## src/rtl/clk_div_pkg.sv

```systemverilog
// Shared definitions for the clock divider bank.
// Contents:
//   DIV_W_DEF     default width of the period / high-time / phase fields
//   ST_*          control FSM state encodings (plain constants)
//   ctrl_state_e  the same encodings as an enum, used for the debug state port
//   cfg_t         one channel's configuration record (div, high, phase)
//   def_high      reset high time for a given reset period code
package clk_div_pkg;

  localparam int DIV_W_DEF = 8;

  localparam logic [1:0] ST_RUN_UNLOCKED = 2'd0;
  localparam logic [1:0] ST_RUN_LOCKED   = 2'd1;
  localparam logic [1:0] ST_RESYNC       = 2'd2;

  typedef enum logic [1:0] {
    CTRL_RUN_UNLOCKED = 2'd0,
    CTRL_RUN_LOCKED   = 2'd1,
    CTRL_RESYNC       = 2'd2
  } ctrl_state_e;

  // The record is sized by DIV_W_DEF; a top instantiated with a narrower
  // DIV_W zero-extends into it.
  typedef struct packed {
    logic [DIV_W_DEF-1:0] div;
    logic [DIV_W_DEF-1:0] high;
    logic [DIV_W_DEF-1:0] phase;
  } cfg_t;

  // Roughly 50% duty for the reset period: high = (code+1)/2.
  function automatic logic [DIV_W_DEF-1:0] def_high(input int unsigned def_div);
    return DIV_W_DEF'((def_div + 1) / 2);
  endfunction

endpackage

```

## src/rtl/clk_div_chan.sv

```systemverilog
// One divided-clock channel.
// Ports:
//   clk_in1       clock (rising edge)
//   reset_n       asynchronous active-low reset
//   i_load        resync pulse: load the counter with the start phase
//   i_load_div    period code that becomes active with this load
//   i_load_phase  start offset that becomes active with this load
//   i_div         active period code (period = i_div+1)
//   i_high        active high time in cycles
//   o_clk         registered divided clock
module clk_div_chan #(
  parameter int DIV_W = 8
) (
  input  logic             clk_in1,
  input  logic             reset_n,
  input  logic             i_load,
  input  logic [DIV_W-1:0] i_load_div,
  input  logic [DIV_W-1:0] i_load_phase,
  input  logic [DIV_W-1:0] i_div,
  input  logic [DIV_W-1:0] i_high,
  output logic             o_clk
);

  logic [DIV_W-1:0] r_cnt;
  logic             r_clk;

  always_ff @(posedge clk_in1 or negedge reset_n) begin
    if (!reset_n) begin
      r_cnt <= '0;
      r_clk <= 1'b0;
    end else begin
      // cnt < high gives constant 0 for high=0 and constant 1 for high>=period.
      r_clk <= (r_cnt < i_high);
      if (i_load) begin
        // A phase outside the new period starts the channel at 0.
        r_cnt <= (i_load_phase > i_load_div) ? '0 : i_load_phase;
      end else if (r_cnt >= i_div) begin
        r_cnt <= '0;
      end else begin
        r_cnt <= r_cnt + DIV_W'(1);
      end
    end
  end

  assign o_clk = r_clk;

endmodule

```

## src/rtl/clk_div_bank.sv

```systemverilog
// Bank of N_CH programmable clock dividers sharing one input clock.
// Ports:
//   clk_in1     sole clock (rising edge)
//   reset_n     asynchronous active-low reset
//   cfg_valid   config write request
//   cfg_ready   config write may be accepted (low in reset and in RESYNC)
//   cfg_ch      target channel of the write
//   cfg_div     period code (period = cfg_div+1)
//   cfg_high    high time in cycles
//   cfg_phase   start offset in cycles
//   cfg_apply   pulse: copy every shadow config to active and resync all channels
//   clk_out     registered divided clocks
//   locked      all channels have run on the current config for LOCK_CYCLES cycles
//   cfg_err     sticky flag: a write addressed a channel >= N_CH
//   dbg_state   control FSM state
//
// Handshake: a write transfers on a rising edge where cfg_valid && cfg_ready;
// cfg_valid needs no hold requirement beyond that edge, and cfg_ready does not
// depend on cfg_valid.
module clk_div_bank
  import clk_div_pkg::*;
#(
  parameter int N_CH        = 4,
  parameter int DIV_W       = DIV_W_DEF,
  parameter int DEF_DIV     = 1,
  parameter int LOCK_CYCLES = 16,
  localparam int CH_W       = (N_CH > 1) ? $clog2(N_CH) : 1
) (
  input  logic             clk_in1,
  input  logic             reset_n,
  input  logic             cfg_valid,
  output logic             cfg_ready,
  input  logic [CH_W-1:0]  cfg_ch,
  input  logic [DIV_W-1:0] cfg_div,
  input  logic [DIV_W-1:0] cfg_high,
  input  logic [DIV_W-1:0] cfg_phase,
  input  logic             cfg_apply,
  output logic [N_CH-1:0]  clk_out,
  output logic             locked,
  output logic             cfg_err,
  output ctrl_state_e      dbg_state
);

  localparam int SETTLE_W = $clog2(LOCK_CYCLES + 1);
  localparam logic [SETTLE_W-1:0] LOCK_VAL  = SETTLE_W'(LOCK_CYCLES);
  localparam logic [SETTLE_W-1:0] LOCK_LAST = SETTLE_W'(LOCK_CYCLES - 1);
  // One extra bit so that N_CH itself is representable in the range check.
  localparam logic [CH_W:0] N_CH_EXT = (CH_W + 1)'(N_CH);
  localparam cfg_t RST_CFG = '{
    div:   DIV_W_DEF'(DEF_DIV),
    high:  def_high(DEF_DIV),
    phase: '0
  };

  logic [1:0]          r_state;
  logic [1:0]          w_state_nxt;
  logic [SETTLE_W-1:0] r_settle;
  logic                r_err;
  cfg_t                r_shadow [N_CH];
  cfg_t                r_active [N_CH];

  logic                w_wr_acc;
  logic                w_ch_bad;
  logic                w_resync;

  assign cfg_ready = reset_n && (r_state != ST_RESYNC);
  assign w_wr_acc  = cfg_valid && cfg_ready;
  assign w_ch_bad  = ({1'b0, cfg_ch} >= N_CH_EXT);
  assign w_resync  = (r_state == ST_RESYNC);

  always_comb begin
    w_state_nxt = r_state;
    case (r_state)
      ST_RUN_UNLOCKED: begin
        if (cfg_apply)                  w_state_nxt = ST_RESYNC;
        else if (r_settle == LOCK_LAST) w_state_nxt = ST_RUN_LOCKED;
      end
      ST_RUN_LOCKED: begin
        if (cfg_apply) w_state_nxt = ST_RESYNC;
      end
      ST_RESYNC: w_state_nxt = ST_RUN_UNLOCKED;
      default:   w_state_nxt = ST_RUN_UNLOCKED;
    endcase
  end

  always_ff @(posedge clk_in1 or negedge reset_n) begin
    if (!reset_n) begin
      r_state  <= ST_RUN_UNLOCKED;
      r_settle <= '0;
      r_err    <= 1'b0;
    end else begin
      r_state <= w_state_nxt;
      if (w_resync) begin
        r_settle <= '0;
      end else if (r_settle != LOCK_VAL) begin
        // Saturate so a long-running bank never drops lock by wrapping.
        r_settle <= r_settle + SETTLE_W'(1);
      end
      if (w_wr_acc && w_ch_bad) r_err <= 1'b1;
    end
  end

  // Shadow takes writes; active only changes in the single RESYNC cycle, when
  // writes are blocked, so a write and apply in the same cycle are seen in order.
  always_ff @(posedge clk_in1 or negedge reset_n) begin
    if (!reset_n) begin
      for (int i = 0; i < N_CH; i++) begin
        r_shadow[i] <= RST_CFG;
        r_active[i] <= RST_CFG;
      end
    end else begin
      for (int i = 0; i < N_CH; i++) begin
        if (w_wr_acc && !w_ch_bad && (cfg_ch == CH_W'(i))) begin
          r_shadow[i] <= '{
            div:   DIV_W_DEF'(cfg_div),
            high:  DIV_W_DEF'(cfg_high),
            phase: DIV_W_DEF'(cfg_phase)
          };
        end
        if (w_resync) r_active[i] <= r_shadow[i];
      end
    end
  end

  // The counters load from shadow in the same cycle active is updated, so
  // every channel restarts on its new config from one common edge.
  for (genvar g = 0; g < N_CH; g++) begin : g_chan
    clk_div_chan #(
      .DIV_W (DIV_W)
    ) u_chan (
      .clk_in1      (clk_in1),
      .reset_n      (reset_n),
      .i_load       (w_resync),
      .i_load_div   (DIV_W'(r_shadow[g].div)),
      .i_load_phase (DIV_W'(r_shadow[g].phase)),
      .i_div        (DIV_W'(r_active[g].div)),
      .i_high       (DIV_W'(r_active[g].high)),
      .o_clk        (clk_out[g])
    );
  end

  assign locked    = (r_state == ST_RUN_LOCKED);
  assign cfg_err   = r_err;
  assign dbg_state = ctrl_state_e'(r_state);

endmodule

```

## config.mk

```make
export PLATFORM = asap7
export DESIGN_NAME = clk_div_bank
export DESIGN_NICKNAME = d
export VERILOG_FILES = /design/src/rtl/clk_div_pkg.sv /design/src/rtl/clk_div_chan.sv /design/src/rtl/clk_div_bank.sv
export SDC_FILE = /design/constraint.sdc
export NUM_CORES = 1
export LEC_CHECK = 0
export CORE_ASPECT_RATIO = 1.1
export CORE_MARGIN = 1
export CORE_UTILIZATION = 45
export CORNER = TC
export DETAILED_ROUTE_END_ITERATION = 7
export DONT_BUFFER_PORTS = 1
export PLACE_DENSITY = 0.7
export SYNTH_ARGS = -nofsm -noshare
export SYNTH_HDL_FRONTEND = slang
export SYNTH_SLANG_ARGS = --single-unit
```

## constraint.sdc

```tcl
# times in ps, capacitances in fF
create_clock -name clk_in1 -period 300 [get_ports clk_in1]
set_input_delay 15 -clock clk_in1 [delete_from_list [all_inputs] [get_ports clk_in1]]
set_output_delay 15 -clock clk_in1 [all_outputs]
set_load 2 [all_outputs]
```

## asap7_excerpts/config.mk

```make
# Some lines of asap7/config.mk
# A value set with ?= is a default, which the design's own settings replace.
export DONT_USE_CELLS          = *x1p*_ASAP7* *xp*_ASAP7*
export DONT_USE_CELLS          += SDF* ICG*
export PLACE_DENSITY ?= 0.60
export MIN_ROUTING_LAYER       ?= M2
export MIN_CLK_ROUTING_LAYER   ?= M4
export MAX_ROUTING_LAYER       ?= M7
```

## asap7_excerpts/tech.lef

```lef
# Some lines of asap7/lef/asap7_tech_1x_201209.lef
LAYER M1
  TYPE ROUTING ;
  DIRECTION VERTICAL ;
  PITCH 0.036 ;
  WIDTH 0.018 ;
END M1
LAYER M2
  TYPE ROUTING ;
  DIRECTION HORIZONTAL ;
  WIDTH 0.018 ;
  PITCH 0.045 0.036 ;
END M2
LAYER M3
  TYPE ROUTING ;
  DIRECTION VERTICAL ;
  PITCH 0.036 ;
  WIDTH 0.018 ;
END M3
LAYER M4
  TYPE ROUTING ;
  DIRECTION HORIZONTAL ;
  PITCH 0.048 ;
  WIDTH 0.024 ;
END M4
LAYER M5
  TYPE ROUTING ;
  DIRECTION VERTICAL ;
  PITCH 0.048 ;
  WIDTH 0.024 ;
END M5
LAYER M6
  TYPE ROUTING ;
  DIRECTION HORIZONTAL ;
  PITCH 0.064 ;
  WIDTH 0.032 ;
END M6
LAYER M7
  TYPE ROUTING ;
  DIRECTION VERTICAL ;
  PITCH 0.064 ;
  WIDTH 0.032 ;
  TYPE ROUTING ;
  DIRECTION VERTICAL ;
END M7
# Some lines of asap7/lef/asap7sc7p5t_28_R_1x_220121a.lef
SITE asap7sc7p5t
  CLASS CORE ;
  SIZE 0.054 BY 0.270 ;
END asap7sc7p5t
```

## asap7_excerpts/setRC.tcl

```tcl
# Some lines of asap7/setRC.tcl
# kohm/um and fF/um, for estimates until the routed wires are extracted.
set_layer_rc -layer M2 -resistance 4.62311E-02 -capacitance 1.84542E-01
set_layer_rc -layer M3 -resistance 3.63251E-02 -capacitance 1.53955E-01
set_layer_rc -layer M4 -resistance 2.03083E-02 -capacitance 1.89434E-01
set_layer_rc -layer M5 -resistance 1.93005E-02 -capacitance 1.71593E-01
set_layer_rc -layer M6 -resistance 1.18619E-02 -capacitance 1.76146E-01
set_layer_rc -layer M7 -resistance 1.25311E-02 -capacitance 1.47030E-01
set_wire_rc -signal -resistance 3.23151E-02 -capacitance 1.73323E-01
set_wire_rc -clock -resistance 5.13971E-02 -capacitance 1.44549E-01
```

## asap7_excerpts/cells.lib

```liberty
/* Parts of the Liberty data used for synthesis and timing (excerpt, values as in the source).
   Cells: for some kinds of gate, the type with the most total area after synthesis (run 1). Some
   cells of the worst setup path after layout (run 1) are included. Some of that path's arcs have
   their delay table, with only the index points near the path's slews and loads. Where several
   tables fit an arc's edges, the slowest sets its delay; tables that set no delay on this path are
   left out. The other tables are samples, cut to their first index points. All files have the units
   and conditions of the first. Everything else is left out. */
/* asap7/lib/NLDM/asap7sc7p5t_AO_RVT_TT_nldm_211120.lib.gz */
library (asap7sc7p5t_AO_RVT_TT_nldm_211120) {
  delay_model : table_lookup;
  capacitive_load_unit (1,ff);
  leakage_power_unit : "1pW";
  time_unit : "1ps";
  voltage_unit : "1V";
  nom_temperature : 25;
  nom_voltage : 0.7;
  operating_conditions (PVT_0P7V_25C) {
    process : 1;
    temperature : 25;
    voltage : 0.7;
  }
  lu_table_template (delay_template_7x7_x1) {
    variable_1 : input_net_transition;
    variable_2 : total_output_net_capacitance;
  }
  power_lut_template (power_template_7x7_x1) {
    variable_1 : input_transition_time;
    variable_2 : total_output_net_capacitance;
  }
  cell (AO21x1_ASAP7_75t_R) {
    area : 0.08748;
    leakage_power () {
      value : 121.333;
    }
    pin (Y) {
      direction : output;
      function : "(A1 * A2) + (B)";
      internal_power () {
        related_pin : "B";
        when : "(!A1 * !A2)";
        rise_power (power_template_7x7_x1) {
          index_1 ("5, 10");
          index_2 ("0.72, 1.44, 2.88");
          values ( \
            "0.101072, 0.105126, 0.108445", \
            "0.096912, 0.100737, 0.104178" \
          );
        }
      }
    }
    pin (A1) {
      direction : input;
      capacitance : 0.556025;
    }
    pin (A2) {
      direction : input;
      capacitance : 0.57002;
    }
    pin (B) {
      direction : input;
      capacitance : 0.570737;
    }
  }
  cell (AO33x2_ASAP7_75t_R) {
    area : 0.1458;
    pin (Y) {
      direction : output;
      function : "(A1 * A2 * A3) + (B1 * B2 * B3)";
      timing () {
        related_pin : "A3";
        timing_sense : positive_unate;
        timing_type : combinational;
        when : "(A1 * A2 * B1 * !B2 * !B3)";
        cell_rise (delay_template_7x7_x1) {
          index_1 ("40, 80");
          index_2 ("1.44, 2.88");
          values ( \
            "36.9852, 41.4265", \
            "42.3778, 46.9365" \
          );
        }
      }
    }
    pin (A1) {
      direction : input;
      capacitance : 0.492687;
    }
    pin (A2) {
      direction : input;
      capacitance : 0.428966;
    }
    pin (A3) {
      direction : input;
      capacitance : 0.462165;
    }
    pin (B1) {
      direction : input;
      capacitance : 0.525446;
    }
    pin (B2) {
      direction : input;
      capacitance : 0.467888;
    }
    pin (B3) {
      direction : input;
      capacitance : 0.489034;
    }
  }
}
/* asap7/lib/NLDM/asap7sc7p5t_OA_RVT_TT_nldm_211120.lib.gz */
library (asap7sc7p5t_OA_RVT_TT_nldm_211120) {
  lu_table_template (delay_template_7x7_x1) {
    variable_1 : input_net_transition;
    variable_2 : total_output_net_capacitance;
  }
  cell (OA211x2_ASAP7_75t_R) {
    area : 0.11664;
    pin (Y) {
      direction : output;
      function : "(A1 * B * C) + (A2 * B * C)";
      timing () {
        related_pin : "B";
        timing_sense : positive_unate;
        timing_type : combinational;
        when : "(A1 * A2 * C)";
        cell_fall (delay_template_7x7_x1) {
          index_1 ("5, 10, 20, 40");
          index_2 ("1.44, 2.88");
          values ( \
            "35.09, 39.0991", \
            "36.8354, 40.8781", \
            "40.1358, 44.159", \
            "47.7278, 51.6978" \
          );
        }
      }
    }
    pin (A1) {
      direction : input;
      capacitance : 0.488092;
    }
    pin (A2) {
      direction : input;
      capacitance : 0.516908;
    }
    pin (B) {
      direction : input;
      capacitance : 0.393812;
    }
    pin (C) {
      direction : input;
      capacitance : 0.404454;
    }
  }
  cell (OA21x2_ASAP7_75t_R) {
    area : 0.10206;
    leakage_power () {
      value : 177.822;
    }
    pin (Y) {
      direction : output;
      function : "(A1 * B) + (A2 * B)";
    }
    pin (A1) {
      direction : input;
      capacitance : 0.554684;
    }
    pin (A2) {
      direction : input;
      capacitance : 0.584891;
    }
    pin (B) {
      direction : input;
      capacitance : 0.572654;
    }
  }
}
/* asap7/lib/NLDM/asap7sc7p5t_SEQ_RVT_TT_nldm_220123.lib */
library (asap7sc7p5t_SEQ_RVT_TT_nldm_220123) {
  lu_table_template (delay_template_7x7) {
    variable_1 : input_net_transition;
    variable_2 : total_output_net_capacitance;
  }
  power_lut_template (passive_power_template_7x1) {
    variable_1 : input_transition_time;
  }
  cell (DFFASRHQNx1_ASAP7_75t_R) {
    area : 0.37908;
    leakage_power () {
      value : 288.555;
    }
    pin (QN) {
      direction : output;
      function : "IQN";
      timing () {
        related_pin : "CLK";
        timing_sense : non_unate;
        timing_type : rising_edge;
        cell_fall (delay_template_7x7) {
          index_1 ("10, 20, 40");
          index_2 ("0.72, 1.44, 2.88");
          values ( \
            "54.0278, 59.8579, 68.9454", \
            "57.3852, 63.2169, 72.3062", \
            "63.0432, 68.8819, 77.9739" \
          );
        }
      }
    }
    pin (CLK) {
      direction : input;
      capacitance : 0.462899;
      internal_power () {
        when : "(!D * !RESETN * !SETN * !QN)";
        rise_power (passive_power_template_7x1) {
          index_1 ("5, 10, 20");
          values ( \
            "0.267014, 0.264108, 0.259228" \
          );
        }
      }
    }
    pin (D) {
      direction : input;
      capacitance : 0.561679;
    }
    pin (RESETN) {
      direction : input;
      capacitance : 0.73979;
    }
    pin (SETN) {
      direction : input;
      capacitance : 1.07945;
    }
    ff (IQN,IQNN) {
      clear : "!SETN";
      clocked_on : "CLK";
      next_state : "!D";
      preset : "!RESETN";
    }
  }
}
/* asap7/lib/NLDM/asap7sc7p5t_SIMPLE_RVT_TT_nldm_211120.lib.gz */
library (asap7sc7p5t_SIMPLE_RVT_TT_nldm_211120) {
  lu_table_template (delay_template_7x7_x1) {
    variable_1 : input_net_transition;
    variable_2 : total_output_net_capacitance;
  }
  cell (NAND2x1_ASAP7_75t_R) {
    area : 0.08748;
    leakage_power () {
      value : 91.2355;
    }
    pin (Y) {
      direction : output;
      function : "(!A) + (!B)";
    }
    pin (A) {
      direction : input;
      capacitance : 0.990183;
    }
    pin (B) {
      direction : input;
      capacitance : 0.990331;
    }
  }
  cell (NOR2x1_ASAP7_75t_R) {
    area : 0.08748;
    leakage_power () {
      value : 82.0628;
    }
    pin (Y) {
      direction : output;
      function : "(!A * !B)";
    }
    pin (A) {
      direction : input;
      capacitance : 1.00136;
    }
    pin (B) {
      direction : input;
      capacitance : 1.01718;
    }
  }
  cell (XNOR2x1_ASAP7_75t_R) {
    area : 0.17496;
    pin (Y) {
      direction : output;
      function : "(A * B) + (!A * !B)";
      timing () {
        related_pin : "A";
        timing_sense : positive_unate;
        timing_type : combinational;
        when : "B";
        cell_fall (delay_template_7x7_x1) {
          index_1 ("20, 40");
          index_2 ("0.72, 1.44");
          values ( \
            "22.6639, 24.9484", \
            "27.9816, 30.2574" \
          );
        }
      }
    }
    pin (A) {
      direction : input;
      capacitance : 1.51956;
    }
    pin (B) {
      direction : input;
      capacitance : 1.51635;
    }
  }
}
```

* After elaboration in Yosys (flattened, before gate mapping)
Cells that the tools add are included.
Storage, ports and cells: bits of input ports 30, register bits 203, word-level logic and storage cells 85
Cells by class: $lt $le $gt $ge 12, add/sub/neg operators 5, equal/unequal tests 10, reduce and logical (&&, ||, !) cells 10, muxes and demuxes 18
Operators with widths (number):
- 8-bit two-way mux | 12
- 8-bit by 1-bit adder with 8-bit output (second input constant) | 4
- 8-bit greater-or-equal comparator | 4
- 8-bit > comparator | 4
- 8-bit less-than comparator | 4
- 5-bit two-way mux | 2
- 2-bit equality test (second input constant) | 3
- 1-bit logical AND | 6
- 2-bit two-way mux | 3
- 5-bit by 1-bit adder with 5-bit output (second input constant) | 1
- 5-bit by 4-bit equality test with 1-bit output (second input constant) | 1
- 5-bit inequality test (second input constant) | 1
- 2-bit by 1-bit equality test with 1-bit output (second input constant) | 2
- 2-bit logical NOT | 2
- 2-bit inequality test (second input constant) | 2
- 2-bit case mux with 2 select lines | 1
- 3-bit inequality test (second input constant) | 1
- 2-bit AND reduction | 1
- 2-bit nonzero test | 1

* Depth between registers and ports, before layout
Gate-level depths: netlist (run 1).
depth in word-level cells 4, mapped depth 8, gate-level depth less buffers 7

* Hierarchy
Synthesis (run 1) repeated with hierarchy kept, for this count alone.
Unflattened totals: cell total of the unflattened synthesis 1081, area total of the unflattened synthesis 156.925 µm²
Modules (own cells, without submodules):
- clk_div_bank | sequential area each 63.306 µm², cells each 713, times used 1, area an instance 106.769 µm²
- clk_div_chan | sequential area each 3.412 µm², cells each 92, times used 4, area an instance 12.539 µm²

* Worst setup path after synthesis (run 1)
OpenSTA, ideal clock, no wires.
path kind register -> register, start point register r_shadow[22] (netlist bit), end point register g_chan[3].u_chan.r_cnt[4], clock period less this slack 297.0 ps, buffers on the path 0, data arrival time 275.6 ps, setup slack 3.0 ps, setup time 21.4 ps, data required time 278.6 ps, stages on the path, launching flop included 8, cell sequence DFFASRHQNx1 XNOR2x1 OA211x2 OA211x2 NAND2x1 AO21x1 AO32x2 AO33x2
Between the ends: cells in the longest elaborated chain, start to end 3
RTL lines:
- start, declared | RTL line clk_div_bank.sv:59 | cfg_t r_shadow [N_CH];
- start signal, assigned by index | RTL line clk_div_bank.sv:114 | r_shadow[i] <= '{
- 8-bit > comparator | RTL line clk_div_chan.sv:36 | r_cnt <= (i_load_phase > i_load_div) ? '0 : i_load_phase;
- 8-bit two-way mux | RTL line clk_div_chan.sv:36
- 8-bit two-way mux | RTL line clk_div_chan.sv:34 | if (i_load) begin
- end signal, assigned | RTL line clk_div_chan.sv:36
- end signal, assigned | RTL line clk_div_chan.sv:40 | r_cnt <= r_cnt + DIV_W'(1);
- end, declared | RTL line clk_div_chan.sv:24 | logic [DIV_W-1:0] r_cnt;
No other way between the ends. A chain may end at the register's enable or synchronous reset.

* Final worst setup path (run 1)
start point register r_shadow[70] (netlist bit), end point register g_chan[1].u_chan.r_cnt[2]
Between the ends: cells in the longest elaborated chain, start to end 3
RTL lines (RTL line):
- 8-bit > comparator | clk_div_chan.sv:36
- 8-bit two-way mux | clk_div_chan.sv:36
- 8-bit two-way mux | clk_div_chan.sv:34
- end signal, assigned | clk_div_chan.sv:36
- end signal, assigned | clk_div_chan.sv:40
- end, declared | clk_div_chan.sv:24
No other way between the ends.

* The excerpt's cells in the synthesized netlist (run 1)
Instances and area:
- DFFASRHQNx1 | number 203, area of all instances 76.953 µm²
- AO21x1 | number 106, area of all instances 9.273 µm²
- NOR2x1 | number 74, area of all instances 6.474 µm²
- OA21x2 | number 63, area of all instances 6.430 µm²
- NAND2x1 | number 68, area of all instances 5.949 µm²
- OA211x2 | number 14, area of all instances 1.633 µm²
- XNOR2x1 | number 6, area of all instances 1.050 µm²
- AO33x2 | number 6, area of all instances 0.875 µm²
- other types (30) | number 455, area of all instances 42.078 µm²
- all cells | number 995, area of all instances 150.713 µm²

* Cell delays on the worst setup path of the routed design (run 1)
Extracted parasitics: loads include the wires, and delays are computed at the effective capacitance, not at the whole load.
Start of the path: path kind register -> register, launch clock arrival 98.0 ps
Arc by arc:
- DFFASRHQNx1 | arc CLK -> QN, edge in and out rise -> fall, wire delay to the input 0.0 ps, slew at the input 15.4 ps, fanout 2, output load 2.24 fF, cell delay 66.7 ps, arrival at the output 164.7 ps
- XNOR2x1 | arc A -> Y, edge in and out fall -> fall, wire delay to the input 0.1 ps, slew at the input 34.1 ps, fanout 1, output load 0.53 fF, cell delay 25.8 ps, arrival at the output 190.6 ps
- OA211x2 | arc C -> Y, edge in and out fall -> fall, wire delay to the input 0.0 ps, slew at the input 13.1 ps, fanout 2, output load 1.03 fF, cell delay 38.5 ps, arrival at the output 229.2 ps
- OA211x2 | arc B -> Y, edge in and out fall -> fall, wire delay to the input 0.0 ps, slew at the input 13.8 ps, fanout 2, output load 1.49 fF, cell delay 38.2 ps, arrival at the output 267.5 ps
- OA211x2 | arc C -> Y, edge in and out fall -> fall, wire delay to the input 0.1 ps, slew at the input 15.5 ps, fanout 1, output load 1.02 fF, cell delay 39.4 ps, arrival at the output 306.9 ps
- OAI21x1 | arc A2 -> Y, edge in and out fall -> rise, wire delay to the input 0.1 ps, slew at the input 13.8 ps, fanout 8, output load 5.15 fF, cell delay 29.9 ps, arrival at the output 336.9 ps
- AO33x2 | arc A3 -> Y, edge in and out rise -> rise, wire delay to the input 0.4 ps, slew at the input 52.7 ps, fanout 1, output load 0.64 fF, cell delay 36.2 ps, arrival at the output 373.5 ps
End of the path: data arrival time 373.5 ps, data required time 377.0 ps, setup slack 3.5 ps

==> results.json, run 1 <==
{
  "hold_path_class": "primary input to flop",
  "critical_path_peak_fanout": 8,
  "cts_inserted_buffers": 24,
  "ant_nets": 0,
  "die_h_um": 21.19,
  "post-place-ws_ps": 6.556,
  "seq_area_um2": 76.95,
  "drt_iter0_markers": 212,
  "r2r_slack_ps": 4,
  "clockBufferDepth": 3,
  "synthTopCellsByArea": "DFFASRHQNx1 51%, AO21x1 6.2%, NOR2x1 4.3%",
  "period_share_pct": 98.82,
  "synth_comb_area_leader": "compound AO/OA/AOI/OAI gates",
  "hold_viol_final": 0,
  "syn_inst": 995,
  "start_util_pct": 45.86,
  "clock_latency_ps": 97,
  "synth-compound-area-share_pct": 18.66,
  "fin_tns_setup_ps": 0,
  "p_leak_nw": 121.7,
  "cts_sinks": 203,
  "dp_cells": 1341,
  "route.m4.wl_um": 374,
  "endpoint_kind": "flop",
  "power_mw": 2.997,
  "multi_input_area_um2": 64.27,
  "sequentialPowerShare_pct": 40.1,
  "p_sw_mw": 0.9609,
  "fp.dieArea_um2": 412.2,
  "period_needed_ps": 296.5,
  "antenna_cells": 0,
  "relSlewSlack_pct": 23.84,
  "wl_per_cell_um": 2.155,
  "ys_ff_latch": 203,
  "max_slew.worst_pin.slew_ps": 243.7,
  "synthesis.area_um2": 150.7,
  "drc": 0,
  "p_per_area_mw_per_mm2": 16290,
  "reg2reg_depth": 6,
  "h-tree-depth": 1,
  "ys_seq_area_share_pct": 51.06,
  "p_clk_share_pct": 21.8,
  "cts_root_buf": "BUFx4",
  "drv_cap": 0,
  "nNetsFinal": 1417,
  "max_freq_ghz": 3.373,
  "final_cells": 1543,
  "rsz0062_at_grt": "true",
  "grt_max_degree": 191,
  "synth-simple-area-share_pct": 14.88,
  "synthToLayoutAreaGrowth_pct": 22.05,
  "route.m3.wl_mm": 1.781,
  "track_usage_pct": 9.578,
  "wl_mm": 3.325,
  "peakVddDrop_uv": 3827,
  "overflow": 0,
  "cts_tree": "done",
  "grt_pass1_wl_mm": 5.102,
  "ys_types": 38,
  "critical_path_class": "flop to flop",
  "syn_avg_cell_area_um2": 0.1515,
  "synth_warnings": 1,
  "synth_xor_area_share_pct": 5.698,
  "gp_congestion": 0.5643,
  "drt_pass1_iterations": 4,
  "vias": 10649,
  "yosys.area_share.adder_pct": 3.396,
  "io_buffers": 0,
  "status": "completed",
  "cp_data_arrival_time_ps": 374,
  "min_path_cells": 5,
  "worstPathRequired_ps": 377,
  "yosys.area.top_type_share_pct": 51.06,
  "layout_setup_ws_ps": 3.528,
  "pwr-share-comb_pct": 38.2,
  "nFillCells": 1584,
  "vias_per_cell": 6.901,
  "sw_frac_of_total_pct": 32.06,
  "ios": 39,
  "cp-start-kind": "flop",
  "fp-row-count": 70,
  "clk_pin_slew_ps": 16,
  "dieWidth_um": 19.45,
  "dp_hpwl_mm": 2.041,
  "core-area_um2": 328.6,
  "yosys.area.top_type": "DFFASRHQNx1",
  "wl_m2_mm": 1.076,
  "intPower_mw": 2.036,
  "layout-drive-gt1-share_pct": 33.78,
  "finalMaxSlewViolations": 0,
  "setup_violations": 0,
  "skew_ps": 7.774,
  "grt_pass1_vias": 9659
}
==> cell families after synthesis <==
kind of cell / count (synthesis)
AO/OA/AOI/OAI: 266
XOR/XNOR: 53
adder cells (fa/ha/maj): 39
buffers and inverters: 180
flip-flops: 203
other: 2
AND/OR/NAND/NOR: 252
==> cell type report <==
cell class | count | area share [%]
tie cells | 204 | 4.851
repair buffers | 212 | 9.670
flip-flops and latches | 203 | 41.84
inverters | 132 | 3.155
multi-input cells | 610 | 34.94
clock inverters | 1 | 0.04756
well taps | 140 | 2.219
clock buffers | 41 | 3.282
==> worst max-delay path, stage by stage (launching register included) <==
cell	delay [ps]
DFFASRHQNx1	67
XNOR2x1	26
OA211x2	39
OA211x2	38
OA211x2	39
OAI21x1	30
AO33x2	36
==> Yosys cell counts, drive strengths merged <==
cell and n:
XNOR2 30, AO22 12, AO33 6, MAJ 39, AND3 23, AO32 26, AND5 3, TIELO 1
AOI221 2, AO221 2, NOR2 74, XOR2 23, OR4 7, OR3 29, AOI21 13, OA211 14
DFFASRHQN 203, AOI211 1, AOI22 3, AND4 7, OR2 6, OA222 1, OA21 63, NAND2 68
AO222 3, AND2 35, TIEHI 1, BUF 48, OA221 1, OAI21 13, INV 132, AO21 106
==> flip-flops by register name, indices dropped and copies added (netlist names) <==
signal	cells
dbg_state	2
g_chan.u_chan.o_clk	4
r_active	64
r_shadow	96
r_settle	5
g_chan.u_chan.r_cnt	32
==> repair_timing <==
item | in CTS | in global routing
endpoints found under the setup margin | 1 | 45
setup buffers | 1 | 6
cloned | 0 | 1
pin swaps | 0 | 4
hold buffers | 140 | 10
hold endpoints to repair | 301 | 61
==> routing by layer <==
metal  share of wire [%]  track usage [%]
M6                     0                0
M7                     0                0
M3                    54            21.25
M4                    11            1.594
M5                   2.8            2.237
M2                    32            21.39
==> worst paths after layout <==
path / to / startpoint
worst max register to register: g_chan[1].u_chan.r_cnt[2] / r_shadow[70]
max in group asynchronous: r_active[32] / reset_n
worst max-delay path: g_chan[1].u_chan.r_cnt[2] / r_shadow[70]
worst min register to register: r_active[33] / r_active[33]
worst min-delay path: r_shadow[57] / cfg_high[1]
min in group asynchronous: r_active[88] / reset_n
==> layout by cell type, fill, tap and decap left out, types with 12 or more instances in the layout <==
cell,instances
AO21x1,106
INVx1,130
BUFx8,30
OAI21x1,13
BUFx3,50
BUFx2,158
OR3x1,29
AND3x1,23
XNOR2x2,24
AO22x1,12
TIEHIx1,203
AO32x1,24
XOR2x2,23
NOR2x1,74
OA211x2,14
DFFASRHQNx1,203
AND2x2,34
OA21x2,63
MAJx2,39
AOI21x1,13
NAND2x1,68
==> power by group through the flow <==
stage	clock network [mW]	registers, mW	logic [mW]
final	0.652	1.20	1.14
after global routing	0.681	1.22	1.19
after CTS	0.654	1.20	1.12
after detailed placement	0	1.22	1.04
after global placement	0	1.21	1.03
after floorplan	0	1.22	0.884
==> per-stage QoR <==
stage | hold WS [ps] | util (%) | area (um2)
6_report | 3.146 | 55.97 | 183.9
2_1_floorplan | -11.67 | - | 159.5
3_5_place_dp | -1.881 | 50.22 | 165.0
4_1_cts | 0.9142 | 55.25 | 181.6
5_1_grt | 1.675 | 55.97 | 183.9
3_3_place_gp | 0.2827 | 50.22 | 165.0
Power figures use the tool's default switching activity.
==> run 2, diff against run 1 <==
--- a/config.mk
+++ b/config.mk
@@ -6,12 +6,14 @@
 export NUM_CORES = 1
 export LEC_CHECK = 0
 export CORE_ASPECT_RATIO = 1.1
-export CORE_MARGIN = 1
 export CORE_UTILIZATION = 45
 export CORNER = TC
+export CTS_CLUSTER_DIAMETER = 20
 export DETAILED_ROUTE_END_ITERATION = 7
 export DONT_BUFFER_PORTS = 1
 export PLACE_DENSITY = 0.7
 export SYNTH_ARGS = -nofsm -noshare
 export SYNTH_HDL_FRONTEND = slang
+export SYNTH_HIERARCHICAL = 1
+export SYNTH_MINIMUM_KEEP_SIZE = 0
 export SYNTH_SLANG_ARGS = --single-unit
==> run 2 against run 1 <==
  * Flip-flop and latch count stayed put
  * Final cell count rose by 6.2%
  * Count of clock-buffer cells in the layout up 1
  * Wire length grew 4.4%
  * Synthesized cell count increased by 8.6%
  * Total power down 0.65%
  * Design area is 2.4% higher
  * Maximum frequency up 0.64%
==> results.json, run 2 <==
{
  "hold_start": "cfg_phase[0]",
  "rsz0062_at_grt": "false",
  "clock_latency_ps": 100,
  "sequentialPowerShare_pct": 38.4,
  "drv_cap": 0,
  "reg_top3": "r_shadow: 96 flops, r_active: 64 flops, g_chan.u_chan/r_cnt: 32 flops",
  "clk_pin_slew_ps": 16,
  "synth_warnings": 36,
  "period_needed_ps": 294.6,
  "hold_viol_final": 0,
  "fp.dieArea_um2": 427.5,
  "critical_path_peak_fanout": 14,
  "peakVddDrop_uv": 5630,
  "final_cells": 1639,
  "critical_path_class": "flop to flop",
  "p_sw_mw": 0.9509,
  "relSlewSlack_pct": 22.70,
  "drt_iter0_markers": 368,
  "grt_pass1_vias": 10281,
  "critPathLaunch": "dbg_state[0]",
  "ys_ff_latch": 203,
  "p_per_area_mw_per_mm2": 15800,
  "yosys.area.top_type": "DFFASRHQNx1",
  "wl_per_cell_um": 2.117,
  "ant_nets": 0,
  "vias_per_cell": 7.043,
  "route.m3.wl_mm": 1.796,
  "gp_congestion": 0.5641,
  "antenna_cells": 0,
  "cts_sinks": 203,
  "synthesis.area_um2": 156.9,
  "wl_m2_mm": 1.186,
  "dp_hpwl_mm": 2.194,
  "fin_tns_setup_ps": 0,
  "crit_slowest_cell": "DFFASRHQNx1",
  "route.m4.wl_um": 422,
  "hold_path_class": "primary input to flop",
  "mostFrequentLayoutCells": "203 x DFFASRHQNx1, 203 x TIEHIx1, 191 x INVx1",
  "regMostFlops": "r_shadow",
  "path_delay_family": "buffers and inverters",
  "ys_types": 37,
  "endpoint_kind": "flop",
  "start_util_pct": 45.44,
  "track_usage_pct": 9.778,
  "async_flop_share_pct": 100.0,
  "nNetsFinal": 1508,
  "syn_avg_cell_area_um2": 0.1452,
  "intPower_mw": 2.027,
  "overflow": 0,
  "crit_chain": "BUFx3, NAND2x2, INVx3, BUFx6f, INVx1, OA211x2, AO32x1",
  "cp_num_buf_inv": 4,
  "cts_inserted_buffers": 25,
  "core-area_um2": 345.4,
  "p_clk_share_pct": 21.9,
  "wl_mm": 3.470,
  "die_h_um": 21.59,
  "h-tree-depth": 1,
  "cts_root_buf": "BUFx4",
  "syn_inst": 1081,
  "largest_reg_flops": 96,
  "cp_data_arrival_time_ps": 371,
  "max_slew.worst_pin.slew_ps": 247.3,
  "synthFlopType": "DFFASRHQNx1",
  "drt_pass1_iterations": 4,
  "cp-start-kind": "flop",
  "period_share_pct": 98.19,
  "layout-drive-gt1-share_pct": 35.79,
  "synthToLayoutAreaGrowth_pct": 20.09,
  "dp_cells": 1428,
  "r2r_slack_ps": 5,
  "ys_seq_area_share_pct": 49.04,
  "skew_ps": 9.057,
  "pwr-share-comb_pct": 39.6,
  "grt_max_degree": 108,
  "status": "completed",
  "max_freq_ghz": 3.395,
  "cp_slowest_stage_delay_ps": 71,
  "clockBufferDepth": 3,
  "fp-row-count": 72,
  "sw_frac_of_total_pct": 31.94,
  "grt_pass1_wl_mm": 5.355,
  "cts_tree": "done",
  "worstPathRequired_ps": 377,
  "ys_top_cells_by_count": "203 x DFFASRHQNx1, 193 x INVx1, 84 x AO21x1, 68 x OA21x2, 65 x OR3x1",
  "yosys.area.top_type_share_pct": 49.04,
  "io_buffers": 0,
  "synth.most_common_cell": "DFFASRHQNx1",
  "synthTopCellsByArea": "DFFASRHQNx1 49%, INVx1 5.4%, AO21x1 4.7%",
  "finalMaxSlewViolations": 0,
  "ios": 39,
  "p_leak_nw": 123.6,
  "vias": 11543,
  "dieWidth_um": 19.81,
  "drc": 0,
  "reg2reg_from": "dbg_state[0]",
  "setup_violations": 0
}
-- run 2: cell count changes in the layout (fill, tap and decap cells not counted), sizes merged, moves of 14 or more --
cell	change
AND2	-16
AND3	+37
AO22	+16
BUF	+14
INV	+65
MAJ	-19
NAND2	-24
NOR2	-25
OR2	+19
OR3	+36
-- run 2: final cells by class --
type | instances | area, um2
fillers | 1712 | 156.9
clock buffers | 42 | 6.007
multi-input cells | 623 | 65.62
flip-flops and latches | 203 | 76.95
clock inverters | 2 | 0.1458
well taps | 144 | 4.199
repair buffers | 225 | 17.90
inverters | 196 | 8.690
tie cells | 204 | 8.923
-- run 2: layer usage --
| metal | part of all wire, % | up-vias | track usage [%] |
|---|---|---|---|
| M5 | 1.9 | 0 | 1.520 |
| M4 | 12 | 66 | 1.824 |
| M7 | 0 | - | 0 |
| M2 | 34 | 6519 | 22.90 |
| M1 | - | 4178 | - |
| M3 | 52 | 780 | 21.24 |
| M6 | 0 | 0 | 0 |
-- run 2: logic make-up after synthesis --
kind of cell | count (synthesis) | synth area share (%)
AO/OA/AOI/OAI | 282 | 19.85
AND/OR/NAND/NOR | 275 | 15.60
buffers and inverters | 249 | 8.975
flip-flops | 203 | 49.04
XOR/XNOR | 46 | 4.701
adder cells (fa/ha/maj) | 20 | 1.672
other | 6 | 0.1672
-- run 2: power by group through the flow --
| stage | combinational (mW) | sequential, mW | clock, mW |
|---|---|---|---|
| floorplan | 0.943 | 1.14 | 0 |
| global route | 1.23 | 1.16 | 0.684 |
| detailed placement | 1.08 | 1.16 | 0 |
| finish | 1.18 | 1.14 | 0.653 |
| global placement | 1.07 | 1.15 | 0 |
| CTS | 1.17 | 1.14 | 0.654 |
-- run 2: repair_timing --
action,CTS,global route
pin swaps,0,0
endpoints found under the setup margin,2,18
endpoints found under the hold margin,301,8
setup buffers,1,1
gates cloned,0,0
hold buffers,157,8
-- run 2: worst paths after layout --
kind	to	depth (start not counted)
worst max-delay path	g_chan[3].u_chan/r_cnt[5]	7
worst min-delay path	r_shadow[72]	5
worst max register to register	g_chan[3].u_chan/r_cnt[5]	7
worst min register to register	r_active[83]	2
max in group asynchronous	r_shadow[9]	8
min in group asynchronous	r_shadow[88]	7
-- run 2: worst reg2reg max path, stage by stage (launching register included) --
cell	delay, ps
DFFASRHQNx1	71
BUFx3	31
NAND2x2	22
INVx3	27
BUFx6f	35
INVx1	15
OA211x2	39
AO32x1	32
-- run 2: per-stage QoR --
step	util, %	instance area [um2]	total power [mW]	hold WS (ps)	setup slack (ps)
2_1_floorplan	-	165.6	2.086	-11.67	14.78
3_3_place_gp	49.10	169.6	2.223	11.74	9.701
3_5_place_dp	49.10	169.6	2.238	10.33	8.093
4_1_cts	54.33	187.6	2.970	0.3919	5.168
5_1_grt	54.56	188.4	3.073	0.3358	1.314
6_report	54.56	188.4	2.978	2.525	5.426
==> run 3, diff against run 2 <==
--- a/config.mk
+++ b/config.mk
@@ -6,12 +6,12 @@
 export NUM_CORES = 1
 export LEC_CHECK = 0
 export CORE_ASPECT_RATIO = 1.1
-export CORE_UTILIZATION = 45
+export CORE_UTILIZATION = 58
 export CORNER = TC
 export CTS_CLUSTER_DIAMETER = 20
 export DETAILED_ROUTE_END_ITERATION = 7
 export DONT_BUFFER_PORTS = 1
-export PLACE_DENSITY = 0.7
+export PLACE_DENSITY = 0.85
 export SYNTH_ARGS = -nofsm -noshare
 export SYNTH_HDL_FRONTEND = slang
 export SYNTH_HIERARCHICAL = 1
==> run 3 against run 2 <==
  * The flow now finishes with violations (slew limit)
  * Via count decreased by 1.5%
  * Wire length decreased by 2.4%
  * Register-to-register slack got worse by 4 ps
  * First-iteration DRC count decreased by 12%
  * Critical endpoint is now r_shadow[72]
  * Clock power increased by 2%
  * Combinational power about the same
==> results.json, run 3 (synthesized netlist as in run 2, its figures left out) <==
{
  "reg_top3": "r_shadow: 96 flops, r_active: 64 flops, g_chan.u_chan/r_cnt: 32 flops",
  "nFillCells": 1181,
  "critical_path_class": "flop to flop",
  "skew_ps": 9.540,
  "reg2reg_depth": 6,
  "p_leak_nw": 123.1,
  "grt_pass1_wl_mm": 5.209,
  "r2r_slack_ps": 2,
  "nNetsFinal": 1494,
  "wl_m2_um": 987,
  "max_freq_ghz": 3.353,
  "whs_endpoint": "r_shadow[83]",
  "setup_violations": 0,
  "drt_iter0_markers": 323,
  "cp_data_arrival_time_ps": 373,
  "violations": "slew limit",
  "mostFrequentLayoutCells": "203 x DFFASRHQNx1, 203 x TIEHIx1, 192 x INVx1",
  "vias_per_cell": 7.070,
  "wl_per_cell_um": 2.107,
  "largest_reg_flops": 96,
  "finalMaxSlewViolations": 19,
  "ant_nets": 0,
  "p_per_area_mw_per_mm2": 16020,
  "endpoint_kind": "flop",
  "grt_pass1_vias": 10139,
  "cts_tree": "done",
  "track_usage_pct": 11.79,
  "drv_cap": 0,
  "max_slew.worst_pin.slew_ps": 326.7,
  "period_needed_ps": 298.3,
  "status": "finished, violations left",
  "core-area_um2": 265.5,
  "hold_path_class": "primary input to flop",
  "clockBufferDepth": 3,
  "reg2reg_from": "dbg_state[1]",
  "hold_viol_final": 0,
  "clk_pin_slew_ps": 16,
  "dp_hpwl_mm": 2.083,
  "start_util_pct": 59.11,
  "clock_latency_ps": 99,
  "h-tree-depth": 1,
  "route.m3.wl_mm": 1.796,
  "top_layer": "M5",
  "cp-start-kind": "flop",
  "drt_pass1_iterations": 5,
  "antenna_cells": 0,
  "peakVddDrop_uv": 5825,
  "min_path_cells": 5,
  "drc": 0,
  "io_buffers": 0,
  "layout_setup_ws_ps": 1.720,
  "period_share_pct": 99.43,
  "hold_start": "cfg_high[3]",
  "dieWidth_um": 17.68,
  "hold_slack_ps": 3.541,
  "route.m4.wl_um": 511,
  "critical_path_peak_fanout": 55,
  "cts_sinks": 203,
  "fp.dieArea_um2": 340.4,
  "r2r-end": "r_shadow[72]",
  "relSlewSlack_pct": -2.109,
  "vias": 11368,
  "wl_mm": 3.388,
  "cts_root_buf": "BUFx4",
  "overflow": 0,
  "synthToLayoutAreaGrowth_pct": 19.28,
  "ios": 39,
  "worstPathRequired_ps": 375,
  "post-place-ws_ps": 7.864,
  "die_h_um": 19.25,
  "cts_inserted_buffers": 25,
  "gp_congestion": 0.5671,
  "grt_max_degree": 99,
  "fp-row-count": 63,
  "regMostFlops": "r_shadow",
  "layout-drive-gt1-share_pct": 35.16
}
-- run 3: stage by stage --
stage,util (%),std cells,area (um2),power [mW],setup TNS (ps)
floorplan,-,1279,165.6,2.086,0
global placement,63.65,1407,169.0,2.219,0
CTS,70.24,1601,186.4,2.972,0
detailed placement,63.65,1407,169.0,2.237,0
finish,70.51,1608,187.2,2.999,0
global route,70.51,1608,187.2,3.084,-10.92
-- run 3: what timing repair did --
item	4_1_cts	5_1_grt
endpoints found under the hold margin	301	4
cloned	0	0
setup endpoints to repair	1	60
hold buffers	148	4
setup buffers	1	3
-- run 3: area by class of cell --
type                            count  area (um2)  area share, %
Inverter                          196       8.675          4.635
Clock buffer                       44       6.284          3.357
Tap cell                          126       3.674          1.963
Clock inverter                      1     0.07290        0.03895
Timing Repair Buffer              211       16.97          9.067
Multi-Input combinational cell    623       65.62          35.06
Sequential cell                   203       76.95          41.11
Tie cell                          204       8.923          4.767
-- run 3: layer usage --
layer | GRT usage [%] | vias up
M2 | 26.59 | 6199
M6 | 0 | 0
M5 | 2.640 | 0
M4 | 2.275 | 71
M1 | - | 4151
M7 | 0 | -
M3 | 25.93 | 947
-- run 3: how the worst max path moves through the flow --
stage                 startpoint                        end  cells after the start
floorplan           dbg_state[1]  g_chan[0].u_chan/r_cnt[4]                      9
global placement    r_shadow[78]  g_chan[0].u_chan/r_cnt[3]                      7
detailed placement  r_shadow[78]  g_chan[0].u_chan/r_cnt[6]                      7
CTS                 dbg_state[1]               r_shadow[63]                      4
global route        dbg_state[1]               r_shadow[68]                      4
finish              dbg_state[1]               r_shadow[72]                      6
-- run 3: worst max-delay path, stage by stage, from the launching register on --
cell	delay (ps)
DFFASRHQNx1	71
BUFx10	44
OA211x2	49
BUFx10	39
NOR2x1	17
AO21x1	18
BUFx2	17
-- run 3: report_power, final --
part / internal [mW] / switching [mW]
clock network: 0.384 / 0.281
registers: 0.984 / 0.144
logic: 0.679 / 0.526
